**src/rtl/cpu_clock_ctrl_pkg.sv**
```systemverilog
// ----------------------------------------------------------------------------
// cpu_clock_ctrl_pkg
// Shared definitions for the CPU clock controller: the sequencer state
// encoding that also appears on the State output, and a small helper that
// sizes counters.
// Ports: none (package).
// ----------------------------------------------------------------------------
package cpu_clock_ctrl_pkg;

   localparam int STATE_W = 2;

   // Encoding is visible to software/LEDs through the State port, so the
   // values are fixed explicitly.
   typedef enum logic [STATE_W-1:0] {
      ST_IDLE = 2'd0,
      ST_RUN  = 2'd1,
      ST_STEP = 2'd2,
      ST_HALT = 2'd3
   } state_t;

   // Bits needed to hold 0..n-1. Never returns 0, so a counter whose
   // terminal count is 1 still gets a legal one-bit vector.
   function automatic int cnt_width(input int n);
      return (n > 1) ? $clog2(n) : 1;
   endfunction

endpackage

```
**src/rtl/tick_generator.sv**
```systemverilog
// ----------------------------------------------------------------------------
// tick_generator
// Free-running prescaler. Counts 0..TICK_COUNT-1 and asserts tick for the
// one cycle in which the count sits at its terminal value, so ticks are
// exactly TICK_COUNT cycles apart and the first one falls TICK_COUNT cycles
// after reset is released.
// Parameters:
//   TICK_COUNT  clock cycles per tick (>= 2)
// Ports:
//   clock  in   system clock, rising edge
//   reset  in   synchronous, active-high
//   tick   out  one-cycle strobe every TICK_COUNT cycles
// ----------------------------------------------------------------------------
module tick_generator #(
   parameter int TICK_COUNT = 50000
) (
   input  logic clock,
   input  logic reset,
   output logic tick
);
   import cpu_clock_ctrl_pkg::*;

   localparam int               CNT_W    = cnt_width(TICK_COUNT);
   localparam logic [CNT_W-1:0] CNT_LAST = CNT_W'(TICK_COUNT - 1);

   logic [CNT_W-1:0] count;

   // NOTE: reset is sampled on the clock edge, so it sits inside the
   // clocked block instead of in the sensitivity list.
   always_ff @(posedge clock) begin
      if (reset) begin
         count <= '0;
      end else if (count == CNT_LAST) begin
         count <= '0;
      end else begin
         // NOTE: non-blocking assignment, so every flop sees pre-edge values
         // no matter how the blocks are ordered.
         count <= count + CNT_W'(1);
      end
   end

   assign tick = (count == CNT_LAST);

endmodule

```
**src/rtl/cpu_clock_controller.sv**
```systemverilog
// ----------------------------------------------------------------------------
// cpu_clock_controller
// Run / single-step / halt sequencer for the single-cycle CPU. Turns board
// switches and a bouncy push button into a one-cycle CpuClkEn advance pulse.
// Everything runs on Clock; the button is the only asynchronous input.
//
// Build option: define CLKCTRL_BREAKPOINT_EN to build the PC breakpoint
// comparator. Without it Pc/BreakAddr/BreakValid are ignored and BreakHit
// stays 0; the port list is the same in both builds.
//
// Parameters:
//   TICK_COUNT      Clock cycles per prescaler tick (>= 2)
//   DEBOUNCE_TICKS  stable tick samples before the button level changes (>= 1)
//   RUN_DIV         ticks per CpuClkEn pulse in RUN (>= 1)
//   PC_WIDTH        width of Pc / BreakAddr
// Ports:
//   Clock       in   system clock
//   Reset       in   synchronous, active-high; clears every register
//   RunSwitch   in   1 = free-run requested
//   StepButton  in   raw asynchronous push button
//   HaltReq     in   CPU halt request, honoured in RUN only
//   Pc          in   current CPU PC
//   BreakAddr   in   breakpoint address
//   BreakValid  in   breakpoint armed
//   CpuClkEn    out  one-cycle CPU advance pulse
//   State       out  IDLE=0, RUN=1, STEP=2, HALT=3
//   Halted      out  1 while State is HALT
//   BreakHit    out  sticky breakpoint flag
//   CycleCount  out  number of CpuClkEn pulses, wraps modulo 2^32
// ----------------------------------------------------------------------------
module cpu_clock_controller
   import cpu_clock_ctrl_pkg::*;
#(
   parameter int TICK_COUNT     = 50000,
   parameter int DEBOUNCE_TICKS = 10,
   parameter int RUN_DIV        = 1,
   parameter int PC_WIDTH       = 32
) (
   input  logic                Clock,
   input  logic                Reset,
   input  logic                RunSwitch,
   input  logic                StepButton,
   input  logic                HaltReq,
   input  logic [PC_WIDTH-1:0] Pc,
   input  logic [PC_WIDTH-1:0] BreakAddr,
   input  logic                BreakValid,
   output logic                CpuClkEn,
   output logic [STATE_W-1:0]  State,
   output logic                Halted,
   output logic                BreakHit,
   output logic [31:0]         CycleCount
);

   localparam int               DB_W     = cnt_width(DEBOUNCE_TICKS);
   localparam logic [DB_W-1:0]  DB_LAST  = DB_W'(DEBOUNCE_TICKS - 1);
   localparam int               DIV_W    = cnt_width(RUN_DIV);
   localparam logic [DIV_W-1:0] DIV_LAST = DIV_W'(RUN_DIV - 1);

   // -------------------------------------------------------------------------
   // Prescaler
   // -------------------------------------------------------------------------
   logic tick;

   tick_generator #(
      .TICK_COUNT (TICK_COUNT)
   ) u_tick_generator (
      .clock (Clock),
      .reset (Reset),
      .tick  (tick)
   );

   // -------------------------------------------------------------------------
   // Button synchroniser
   // -------------------------------------------------------------------------
   logic btn_meta;
   logic btn_sync;

   // NOTE: two flops before any logic looks at the button; the first one may
   // go metastable and gets a full cycle to settle.
   always_ff @(posedge Clock) begin
      if (Reset) begin
         btn_meta <= 1'b0;
         btn_sync <= 1'b0;
      end else begin
         btn_meta <= StepButton;
         btn_sync <= btn_meta;
      end
   end

   // -------------------------------------------------------------------------
   // Debouncer: the synchronised button is sampled once per tick. The level
   // only follows it after DEBOUNCE_TICKS consecutive samples that disagree
   // with the current level; any agreeing sample restarts the run.
   // press is a one-cycle event on the debounced rising edge.
   // -------------------------------------------------------------------------
   logic            btn_level;
   logic [DB_W-1:0] db_count;
   logic            press;

   always_ff @(posedge Clock) begin
      if (Reset) begin
         btn_level <= 1'b0;
         db_count  <= '0;
         press     <= 1'b0;
      end else begin
         // NOTE: default first, so press is high for exactly one cycle and
         // no branch is left without an assignment.
         press <= 1'b0;
         if (tick) begin
            if (btn_sync == btn_level) begin
               db_count <= '0;
            end else if (db_count == DB_LAST) begin
               btn_level <= btn_sync;
               db_count  <= '0;
               press     <= btn_sync;
            end else begin
               db_count <= db_count + DB_W'(1);
            end
         end
      end
   end

   // -------------------------------------------------------------------------
   // Breakpoint comparator
   // -------------------------------------------------------------------------
   logic break_match;

`ifdef CLKCTRL_BREAKPOINT_EN
   assign break_match = BreakValid && (Pc == BreakAddr);
`else
   // No comparator in this build; the inputs are folded into a dummy net so
   // the ports stay identical and nothing dangles.
   logic unused_break_inputs;
   assign unused_break_inputs = ^{BreakValid, Pc, BreakAddr};
   assign break_match         = 1'b0;
`endif

   // -------------------------------------------------------------------------
   // Sequencer. All outputs are registered; CpuClkEn rises in the cycle
   // after the tick that completes RUN_DIV ticks, and during the single
   // STEP cycle.
   // -------------------------------------------------------------------------
   state_t           state;
   logic             clk_en;
   logic             halted;
   logic             break_hit;
   logic [DIV_W-1:0] div_count;
   logic             pulse_due;

   assign pulse_due = tick && (div_count == DIV_LAST);

   always_ff @(posedge Clock) begin
      if (Reset) begin
         state     <= ST_IDLE;
         clk_en    <= 1'b0;
         halted    <= 1'b0;
         break_hit <= 1'b0;
         div_count <= '0;
      end else begin
         clk_en <= 1'b0;
         case (state)
            ST_IDLE: begin
               if (RunSwitch) begin
                  state     <= ST_RUN;
                  div_count <= '0;
               end else if (press) begin
                  state  <= ST_STEP;
                  clk_en <= 1'b1;
               end
            end

            // A press arriving here is simply not acted on: it is a
            // one-cycle event, so it cannot be queued for later.
            ST_RUN: begin
               if (HaltReq) begin
                  state  <= ST_HALT;
                  halted <= 1'b1;
               end else if (pulse_due && break_match) begin
                  state     <= ST_HALT;
                  halted    <= 1'b1;
                  break_hit <= 1'b1;
               end else if (!RunSwitch) begin
                  state <= ST_IDLE;
               end else if (pulse_due) begin
                  clk_en    <= 1'b1;
                  div_count <= '0;
               end else if (tick) begin
                  div_count <= div_count + DIV_W'(1);
               end
            end

            ST_STEP: begin
               state <= ST_IDLE;
            end

            ST_HALT: begin
               if (press) begin
                  state     <= ST_STEP;
                  clk_en    <= 1'b1;
                  halted    <= 1'b0;
                  break_hit <= 1'b0;
               end else if (!RunSwitch && !HaltReq) begin
                  state     <= ST_IDLE;
                  halted    <= 1'b0;
                  break_hit <= 1'b0;
               end
            end

            default: begin
               state <= ST_IDLE;
            end
         endcase
      end
   end

   // Counts a pulse at the end of the cycle in which CpuClkEn is high.
   always_ff @(posedge Clock) begin
      if (Reset) begin
         CycleCount <= '0;
      end else if (clk_en) begin
         CycleCount <= CycleCount + 32'd1;
      end
   end

   assign CpuClkEn = clk_en;
   assign State    = state;
   assign Halted   = halted;
   // Without the comparator break_hit is never set, so this reads as 0.
   assign BreakHit = break_hit;

endmodule

```
**config.mk**
```make
export PLATFORM = ihp-sg13g2
export DESIGN_NAME = cpu_clock_controller
export DESIGN_NICKNAME = d
export VERILOG_FILES = /design/src/rtl/cpu_clock_ctrl_pkg.sv /design/src/rtl/tick_generator.sv /design/src/rtl/cpu_clock_controller.sv
export SDC_FILE = /design/constraint.sdc
export NUM_CORES = 1
export LEC_CHECK = 0
export BUFFER_PORTS_ARGS = -buffer_cell sg13g2_buf_2
export CAP_MARGIN = 20
export CORE_ASPECT_RATIO = 1.2
export CORE_MARGIN = 22
export CORE_UTILIZATION = 55
export CTS_CLUSTER_SIZE = 5
export DETAILED_ROUTE_END_ITERATION = 10
export GPL_TIMING_DRIVEN = 0
export PLACE_DENSITY = 0.88
export REMOVE_ABC_BUFFERS = 1
export SLEW_MARGIN = 20
export SYNTH_ARGS = -nofsm -noshare
export SYNTH_HDL_FRONTEND = slang
export SYNTH_HIERARCHICAL = 1
export SYNTH_SLANG_ARGS = --single-unit
```
**constraint.sdc**
```tcl
create_clock -name Clock -period 3.9 [get_ports Clock]
set_clock_uncertainty 0.15 [all_clocks]
set_input_delay 0 -clock Clock [delete_from_list [all_inputs] [get_ports Clock]]
set_output_delay 0 -clock Clock [all_outputs]
set_load 0.01 [all_outputs]
```
==> impl_metrics.csv, run 1 <==
group,metric,value,unit
outcome,status,"finished, violations left",
outcome,violations,"fanout limit",
die,dieArea,0.0214,mm2
sta,rsz0062_at_grt,"false",
placement,place_congestion,0.522,
synth,synth_cells,337,
synth,synth_area,0.00576,mm2
worst_hold_path,hold_path_class,"in -> reg",
cts,cts.sinks,61,
power_and_ir_drop,p_leak,0.236,uW
sta,hold_viol,0,
cells_and_area,final_cell_mix,"61 x dfrbpq_1, 61 x tiehi, 57 x nor2_1, 40 x buf_2, 22 x buf_1",
critical_path,reg2reg_slack,2.06,ns
detailed_routing,vias,2544,
cts,cts_resized,0,
cts,h-tree-depth,4,
cts,cts_tree,"done",
cells_and_area,nFillCells,479,
cells_and_area,finalNetCount,534,
synth,yosys_warnings,4,
grt,antenna_found_initial,0,
cells_and_area,layout-area-overhead-vs-synth,22.1,%
critical_path,cp-start-kind,"flip-flop",
cells_and_area,antenna_cells,0,
die,fp.dieH,156,um
detailed_routing,dr_wl_metal3,3.75,mm
cells_and_area,drive_gt1_share,13.1,%
sta,final.min_clock_period,1.84,ns
cts,cts_root_buf,"buf_4",
cts,clk_latency,0.32,ns
grt,globalRouteOverflowTotal,0,
critical_path,crit_path_end_kind,"flip-flop",
detailed_routing,wire_per_inst,20.9,um
grt,grt_pass1_wl,15.9,mm
detailed_routing,vias_per_cell,5.47,
die,fp.coreArea,0.0102,mm2
sta,setup_viol,0,
synth,yosys.area.top_type,"dfrbpq_1",
detailed_routing,drt_wl_total,9.70,mm
detailed_routing,dr_wl_metal4,285,um
die,tapCellCount,0,
detailed_routing,first_pass_iters,4,
sta,drv_slew,0,
sta,drv_fanout,1,
synth,synth_area_leaders,"dfrbpq_1 52%, nor2_1 7.2%, mux2_1 5.4%, xnor2_1 4.8%, nor3_1 3.0%",
run,drv_cap,0,
placement,hpwl,7.20,mm
critical_path,crit_arrival,1.90,ns
critical_path,crit_fanout,8,
die,start_util,56.4,%
die,pin_count,107,
grt,grt_max_degree,17,
placement,io_buffers,40,
cts,ctsHoldBuffers,5,
detailed_routing,ant_nets,0,
detailed_routing,highest_layer,"Metal4",
cts,cts_buffer_depth,2,
grt,grt_pass1_vias,2593,
synth,ys_seq_area_share,51.9,%
critical_path,criticalPathCategory,"reg -> reg",
synth,synth.avg_cell_area,17.1,um2
sta,timing.fmax,0.542,GHz
cts,cts_setup_buffers,0,
detailed_routing,drtIter0Drc,151,
power_and_ir_drop,ir_drop,2.75,mV
die,die_w,137,um
synth,synth_top_area_share,51.9,%
sta,worst_pin_slew,0.374,ns
detailed_routing,wl_metal2,5.66,mm
sta,setup-tns-final,0,ns
critical_path,crit_required,3.96,ns
cts,clkTransAtPathRegs,0.03,ns
synth,synth_seq_cells,61,
cts,cts_buffers,17,
power_and_ir_drop,powerDensity,195,mW/mm2
synth,ys_types,31,
sta,slew_headroom,85.1,%
detailed_routing,drc,0,
cells_and_area,final_cells,465,
sta,fin_crit_sh,47.3,%
placement,dp_cells,440,
die,rows,29,
grt,grtUsageTotal,6.64,%
-- per-stage QoR --
stage / util [%] / total power, uW / area (um2) / hold slack [ns] / setup WS, ns
floorplan: - / 877 / 6020 / -0.0973 / 2.08
global placement: 62.5 / 887 / 6380 / 0.00473 / 1.79
detailed placement: 64.1 / 891 / 6540 / 0.00447 / 2.08
CTS: 68.9 / 1380 / 7030 / 0.0391 / 2.07
global route: 68.9 / 1410 / 7030 / 0.0328 / 1.94
finish: 68.9 / 1370 / 7030 / 0.0547 / 2.06
-- kinds of logic (layout without fill, tap and decap cells) --
kind of cell / Yosys count / in the layout / synth area share, %
simple gates: 168 / 168 / 26.5
flops: 61 / 61 / 51.9
buf+inv: 33 / 102 / 4.35
xor+xnor: 29 / 29 / 7.31
compound gates: 26 / 26 / 4.25
mux: 17 / 17 / 5.36
other cells: 3 / 62 / 0.378
-- state kept, by name (all words and copies together) (netlist names) --
register                flops
btn_level                   1
CpuClkEn                    1
u_tick_generator/count     16
press                       1
div_count                   1
db_count                    4
btn_meta                    1
Halted                      1
btn_sync                    1
CycleCount                 32
State                       2
-- path summary, 6_finish.rpt --
path,depth (start not counted),from,endpoint
worst min register to register,1,btn_meta,btn_sync
worst max register to register,7,CycleCount[0],CycleCount[17]
worst min-delay path,3,StepButton,btn_meta
worst max-delay path,7,CycleCount[0],CycleCount[17]
-- worst max-delay path, stage by stage (launching register included) --
cell,delay [ns]
dfrbpq_1,0.23
and4_1,0.20
buf_1,0.19
nand3_1,0.18
buf_1,0.20
buf_1,0.18
nor4_1,0.20
mux2_1,0.20
-- synth_stat cells --
| cell | n |
|---|---|
| tiehi | 2 |
| buf_4 | 2 |
| nand2_1 | 16 |
| nor2_1 | 57 |
| o21ai_1 | 10 |
| xor2_1 | 10 |
| nand4_1 | 11 |
| mux2_1 | 17 |
| and3_1 | 3 |
| a22oi_1 | 1 |
| or3_1 | 5 |
| buf_8 | 1 |
| buf_2 | 4 |
| and4_1 | 2 |
| and4_2 | 1 |
| tielo | 1 |
| nand3_1 | 15 |
| buf_1 | 11 |
| dfrbpq_1 | 61 |
| a21oi_1 | 13 |
| nor4_1 | 12 |
| nor4_2 | 3 |
| nor3_1 | 19 |
| or4_1 | 1 |
| and2_1 | 2 |
| xnor2_1 | 19 |
| a21o_1 | 2 |
| inv_1 | 15 |
| nor2b_1 | 17 |
| or2_1 | 1 |
| nand2b_1 | 3 |
-- power by group --
part | internal, uW | total, uW | switching, uW
clock | 310 | 481 | 171
sequential | 852 | 855 | 2.71
combinational | 11.2 | 32.6 | 21.4
-- routing by layer --
metal / vias up / track usage (%)
Metal1: 1386 / -
Metal2: 1105 / 19.0
Metal3: 53 / 8.92
Metal4: 0 / 0.0892
Metal5: - / 0
-- final cells by class --
cell class                      instances  area (um2)  area share, %
Sequential cell                        61        2990           42.5
Multi-Input combinational cell        240        2500           35.5
Timing Repair Buffer                   67         604           8.59
Tie cell                               62         450           6.40
Clock buffer                           17         392           5.57
Inverter                               15        81.6           1.16
Clock inverter                          3        16.3          0.232
(Power assumes the default switching activity.)
==> inputs of run 2 (changes only) <==
--- a/config.mk
+++ b/config.mk
@@ -9,11 +9,11 @@
 export CAP_MARGIN = 20
 export CORE_ASPECT_RATIO = 1.2
 export CORE_MARGIN = 22
-export CORE_UTILIZATION = 55
+export CORE_UTILIZATION = 52
 export CTS_CLUSTER_SIZE = 5
 export DETAILED_ROUTE_END_ITERATION = 10
 export GPL_TIMING_DRIVEN = 0
-export PLACE_DENSITY = 0.88
+export PLACE_DENSITY = 0.84
 export REMOVE_ABC_BUFFERS = 1
 export SLEW_MARGIN = 20
 export SYNTH_ARGS = -nofsm -noshare
==> constraint.sdc (replaced) <==
create_clock -name Clock -period 1.8 [get_ports Clock]
set_clock_uncertainty 0.15 [all_clocks]
set_input_delay 0 -clock Clock [delete_from_list [all_inputs] [get_ports Clock]]
set_output_delay 0 -clock Clock [all_outputs]
set_load 0.01 [all_outputs]
==> impl_metrics.csv, run 2 (synthesized netlist as in run 1, its figures left out) <==
group,metric,value,unit
outcome,status,"finished, violations left",
outcome,violations,"fanout limit",
cells_and_area,layout-area-overhead-vs-synth,23.4,%
detailed_routing,ant_nets,0,
cells_and_area,fin_area,0.00711,mm2
grt,grt_max_degree,17,
detailed_routing,drtIter0Drc,150,
placement,place_area,0.00654,mm2
critical_path,crit_path_end_kind,"flip-flop",
grt,globalRouteOverflowTotal,0,
cells_and_area,top_regs,"CycleCount: 32 flops, u_tick_generator/count: 16 flops, db_count: 4 flops",
sta,setup-tns-final,0,ns
placement,hpwl,7.46,mm
cells_and_area,largest_reg_flops,32,
grt,grtUsageTotal,6.46,%
critical_path,cp-start-kind,"flip-flop",
sta,fin_crit_sh,95.0,%
worst_hold_path,hold_path_class,"reg -> reg",
cts,clkTransAtPathRegs,0.03,ns
critical_path,r2r-start,"CycleCount[0]",
critical_path,crit_arrival,1.77,ns
critical_path,crit_fanout,8,
sta,setup_ws,0.0906,ns
die,fp.coreArea,0.0108,mm2
placement,dp_slack,-0.0319,ns
grt,antenna_found_initial,0,
sta,slew_headroom,84.7,%
die,fp.dieH,159,um
cells_and_area,antenna_cells,0,
cts,cts_setup_buffers,0,
critical_path,startpoint,"CycleCount[0]",
cells_and_area,drive_gt1_share,14.1,%
power_and_ir_drop,ir_drop,4.51,mV
sta,drv_fanout,1,
die,rows,30,
placement,place_congestion,0.531,
die,tapCellCount,0,
worst_hold_path,min_from,"btn_meta",
cts,cts_tree,"done",
sta,final.min_clock_period,1.71,ns
detailed_routing,drt_wl_total,10.0,mm
cells_and_area,largest_register,"CycleCount",
detailed_routing,vias_per_cell,5.53,
grt,grt_pass1_vias,2567,
detailed_routing,vias,2586,
die,dieArea,0.0223,mm2
cells_and_area,multi_input_area,0.00252,mm2
die,die_w,140,um
detailed_routing,drc,0,
sta,hold_viol,0,
cts,cts_buffers,17,
critical_path,crit_required,1.86,ns
cells_and_area,regArea,0.00299,mm2
cts,h-tree-depth,4,
die,pin_count,107,
run,drv_cap,0,
sta,worst_pin_slew,0.383,ns
placement,io_buffers,40,
detailed_routing,first_pass_iters,4,
critical_path,criticalPathCategory,"reg -> reg",
cells_and_area,final_cell_mix,"61 x dfrbpq_1, 61 x tiehi, 57 x nor2_1, 43 x buf_2",
sta,drv_slew,0,
cells_and_area,nFillCells,549,
cts,cts.sinks,61,
detailed_routing,wire_per_inst,21.4,um
grt,grt_pass1_wl,16.0,mm
sta,setup_viol,0,
power_and_ir_drop,powerDensity,419,mW/mm2
cells_and_area,finalNetCount,537,
cts,cts_root_buf,"buf_4",
cells_and_area,finish.utilization,65.6,%
cts,clk_latency,0.33,ns
die,start_util,53.2,%
cts,cts_buffer_depth,2,
power_and_ir_drop,p_leak,0.267,uW
sta,timing.fmax,0.585,GHz
-- run 2: changes by cell type in the layout (fill, tap and decap cells not counted), sizes merged --
cell / previous run / this run
dlygate4sd3: 5 / 8
-- run 2: critical path: stages (launching register included) --
cell	delay, ns
dfrbpq_1	0.23
and4_1	0.22
buf_2	0.16
nand3_1	0.15
buf_2	0.16
buf_2	0.14
nor4_1	0.18
mux2_1	0.20
-- run 2: final timing paths --
path	cells past startpoint	slack [ns]	end
max	7	0.09	CycleCount[17]
min	1	0.11	btn_sync
max reg2reg	7	0.09	CycleCount[17]
min reg2reg	1	0.11	btn_sync
-- run 2: final cells by class --
cell class	instances	share of cell area [%]
clock buffers	17	5.51
flip-flops and latches	61	42.0
tie cells	62	6.33
multi-input cells	240	35.5
inverters	15	1.15
repair buffers	70	9.27
clock inverters	3	0.230
-- run 2: power by group --
| group | internal (uW) | switching [uW] |
|---|---|---|
| clock | 673 | 373 |
| sequential | 1850 | 6.06 |
| combinational | 28.2 | 48.1 |
-- run 2: per-stage QoR --
step           hold slack (ns)  power [uW]  cells
2_1_floorplan          -0.0973        1900    378
3_3_place_gp           0.00583        1920    418
3_5_place_dp           0.00820        1930    440
4_1_cts                  0.112        2990    468
5_1_grt                  0.121        3050    468
6_report                 0.112        2970    468
-- run 2: timing repair --
item	CTS	global route
setup endpoints to repair	1	7
endpoints found under the hold margin	20	0
hold buffers	8	0
resized for setup	1	4
-- run 2: layer usage --
layer	track usage [%]	routed length, um	vias up
Metal1	-	-	1392
Metal2	18.2	5880	1143
Metal3	8.66	3820	51
Metal4	0.0830	300	0
Metal5	0	0	-
==> inputs of run 3 (changes only) <==
--- a/config.mk
+++ b/config.mk
@@ -14,6 +14,7 @@
 export DETAILED_ROUTE_END_ITERATION = 10
 export GPL_TIMING_DRIVEN = 0
 export PLACE_DENSITY = 0.84
+export RECOVER_POWER = 25
 export REMOVE_ABC_BUFFERS = 1
 export SLEW_MARGIN = 20
 export SYNTH_ARGS = -nofsm -noshare
==> impl_metrics.csv, run 3 (synthesized netlist as in run 1, its figures left out) <==
group,metric,value,unit
grt,grt_max_degree,17,
placement,place_congestion,0.531,
cells_and_area,top_regs,"CycleCount: 32 flops, u_tick_generator/count: 16 flops, db_count: 4 flops",
cts,cts.sinks,61,
critical_path,crit_path_end_kind,"flip-flop",
sta,setup_viol,0,
run,drv_cap,0,
cells_and_area,finalNetCount,537,
grt,grt_pass1_wl,16.0,mm
critical_path,critPathBufInv,0,
grt,globalRouteOverflowTotal,0,
critical_path,crit_family,"simple AND/OR/NAND/NOR gates",
die,start_util,53.2,%
grt,antenna_found_initial,0,
sta,timing.fmax,0.580,GHz
cells_and_area,largest_register,"CycleCount",
detailed_routing,dr_wl_metal3,3.85,mm
sta,final.min_clock_period,1.72,ns
detailed_routing,dr_wl_metal4,191,um
outcome,status,"finished, violations left",
detailed_routing,wl_metal2,5.95,mm
die,die_w,140,um
cts,cts_setup_buffers,0,
sta,worst_pin_slew,0.385,ns
cts,clk_latency,0.33,ns
grt,grt_pass1_vias,2567,
detailed_routing,wire_per_inst,21.4,um
die,fp.dieH,159,um
power_and_ir_drop,power_frac_comb,2.5,%
cells_and_area,drive_gt1_share,10.3,%
power_and_ir_drop,netSwitchingFraction,14.4,%
power_and_ir_drop,power_switching,428,uW
critical_path,worstPathCellList,"nand4_1, nor4_2, and2_1, nand2_1, nor4_2, mux2_1, nor2b_1",
die,rows,30,
critical_path,crit_required,1.86,ns
grt,grtUsageTotal,6.46,%
detailed_routing,vias,2604,
cts,cts_tree,"done",
die,dieArea,0.0223,mm2
outcome,violations,"fanout limit",
detailed_routing,ant_nets,0,
critical_path,slowest_delay,0.23,ns
cells_and_area,fin_area,0.00707,mm2
critical_path,crit_fanout,6,
cells_and_area,final_cell_mix,"61 x dfrbpq_1, 61 x tiehi, 57 x nor2_1, 37 x buf_1, 25 x buf_2",
cts,h-tree-depth,4,
power_and_ir_drop,pwr-share-seq,62.2,%
power_and_ir_drop,ir_drop,4.66,mV
critical_path,criticalPathCategory,"reg -> reg",
cells_and_area,multi_input_area,0.00252,mm2
detailed_routing,first_pass_iters,4,
sta,fin_hold_ws,0.111,ns
cells_and_area,antenna_cells,0,
power_and_ir_drop,fin_total_pwr,2980,uW
sta,drv_fanout,1,
power_and_ir_drop,p_clk_share,35.2,%
detailed_routing,vias_per_cell,5.56,
sta,setup-tns-final,0,ns
die,tapCellCount,0,
die,fp.coreArea,0.0108,mm2
critical_path,crit_arrival,1.78,ns
cts,cts_buffers,17,
placement,hpwl,7.46,mm
sta,hold_viol,0,
cells_and_area,largest_reg_flops,32,
cells_and_area,nFillCells,555,
detailed_routing,drtIter0Drc,162,
placement,io_buffers,40,
sta,slew_headroom,84.7,%
sta,drv_slew,0,
worst_hold_path,hold_path_class,"reg -> reg",
cells_and_area,layout-area-overhead-vs-synth,22.8,%
cells_and_area,regArea,0.00299,mm2
cts,clkTransAtPathRegs,0.03,ns
cts,cts_root_buf,"buf_4",
power_and_ir_drop,internal_power,2550,uW
detailed_routing,drc,0,
cts,cts_buffer_depth,2,
critical_path,cp-start-kind,"flip-flop",
critical_path,cpMostUsedCell,"nor4_2",
placement,place_area,0.00654,mm2
critical_path,crit_path_top_delay_cell,"dfrbpq_1",
die,pin_count,107,
power_and_ir_drop,p_leak,0.268,uW
sta,fin_crit_sh,95.7,%
detailed_routing,drt_wl_total,9.99,mm
power_and_ir_drop,powerDensity,421,mW/mm2
[run 3: repair_timing]
| action | in CTS | in global routing |
|---|---|---|
| gates resized for setup | 1 | 4 |
| hold buffers | 8 | 0 |
| hold endpoints to repair | 20 | 0 |
| setup endpoints to repair | 1 | 7 |
[run 3: worst paths after layout]
| path | start | to | slack [ns] | cells past startpoint |
|---|---|---|---|---|
| setup / recovery | u_tick_generator/count[8] | btn_level | 0.08 | 7 |
| hold / removal | btn_meta | btn_sync | 0.11 | 1 |
| setup reg to reg | u_tick_generator/count[8] | btn_level | 0.08 | 7 |
| hold reg to reg | btn_meta | btn_sync | 0.11 | 1 |
[run 3: metrics by stage]
stage	cells	util (%)	setup WS, ns
CTS	468	65.4	0.0203
finish	468	65.3	0.0768
global placement	418	58.9	-0.334
global route	468	65.3	-0.0451
detailed placement	440	60.4	-0.0319
floorplan	378	-	-0.0154
[run 3: area by class of cell]
cell class                 instances  share of cell area, %
clock buffer                      17                   5.54
clock inverter                     3                  0.231
inverter                          15                   1.15
multi-input combinational        240                   35.6
sequential                        61                   42.2
tie                               62                   6.36
timing repair buffer              70                   8.85
[run 3: layer usage]
metal	global-route usage [%]	share of wire, %	up-vias
Metal3	8.66	39	40
Metal5	0	0	-
Metal4	0.0830	1.9	0
Metal2	18.2	60	1172
Metal1	-	-	1392
[run 3: power groups by stage]
stage	sequential (uW)	clock [uW]	combinational, uW
detailed placement	1870	0	62.2
global placement	1870	0	51.1
CTS	1850	1060	73.7
floorplan	1870	0	30.1
global route	1850	1120	85.3
finish	1850	1050	75.7
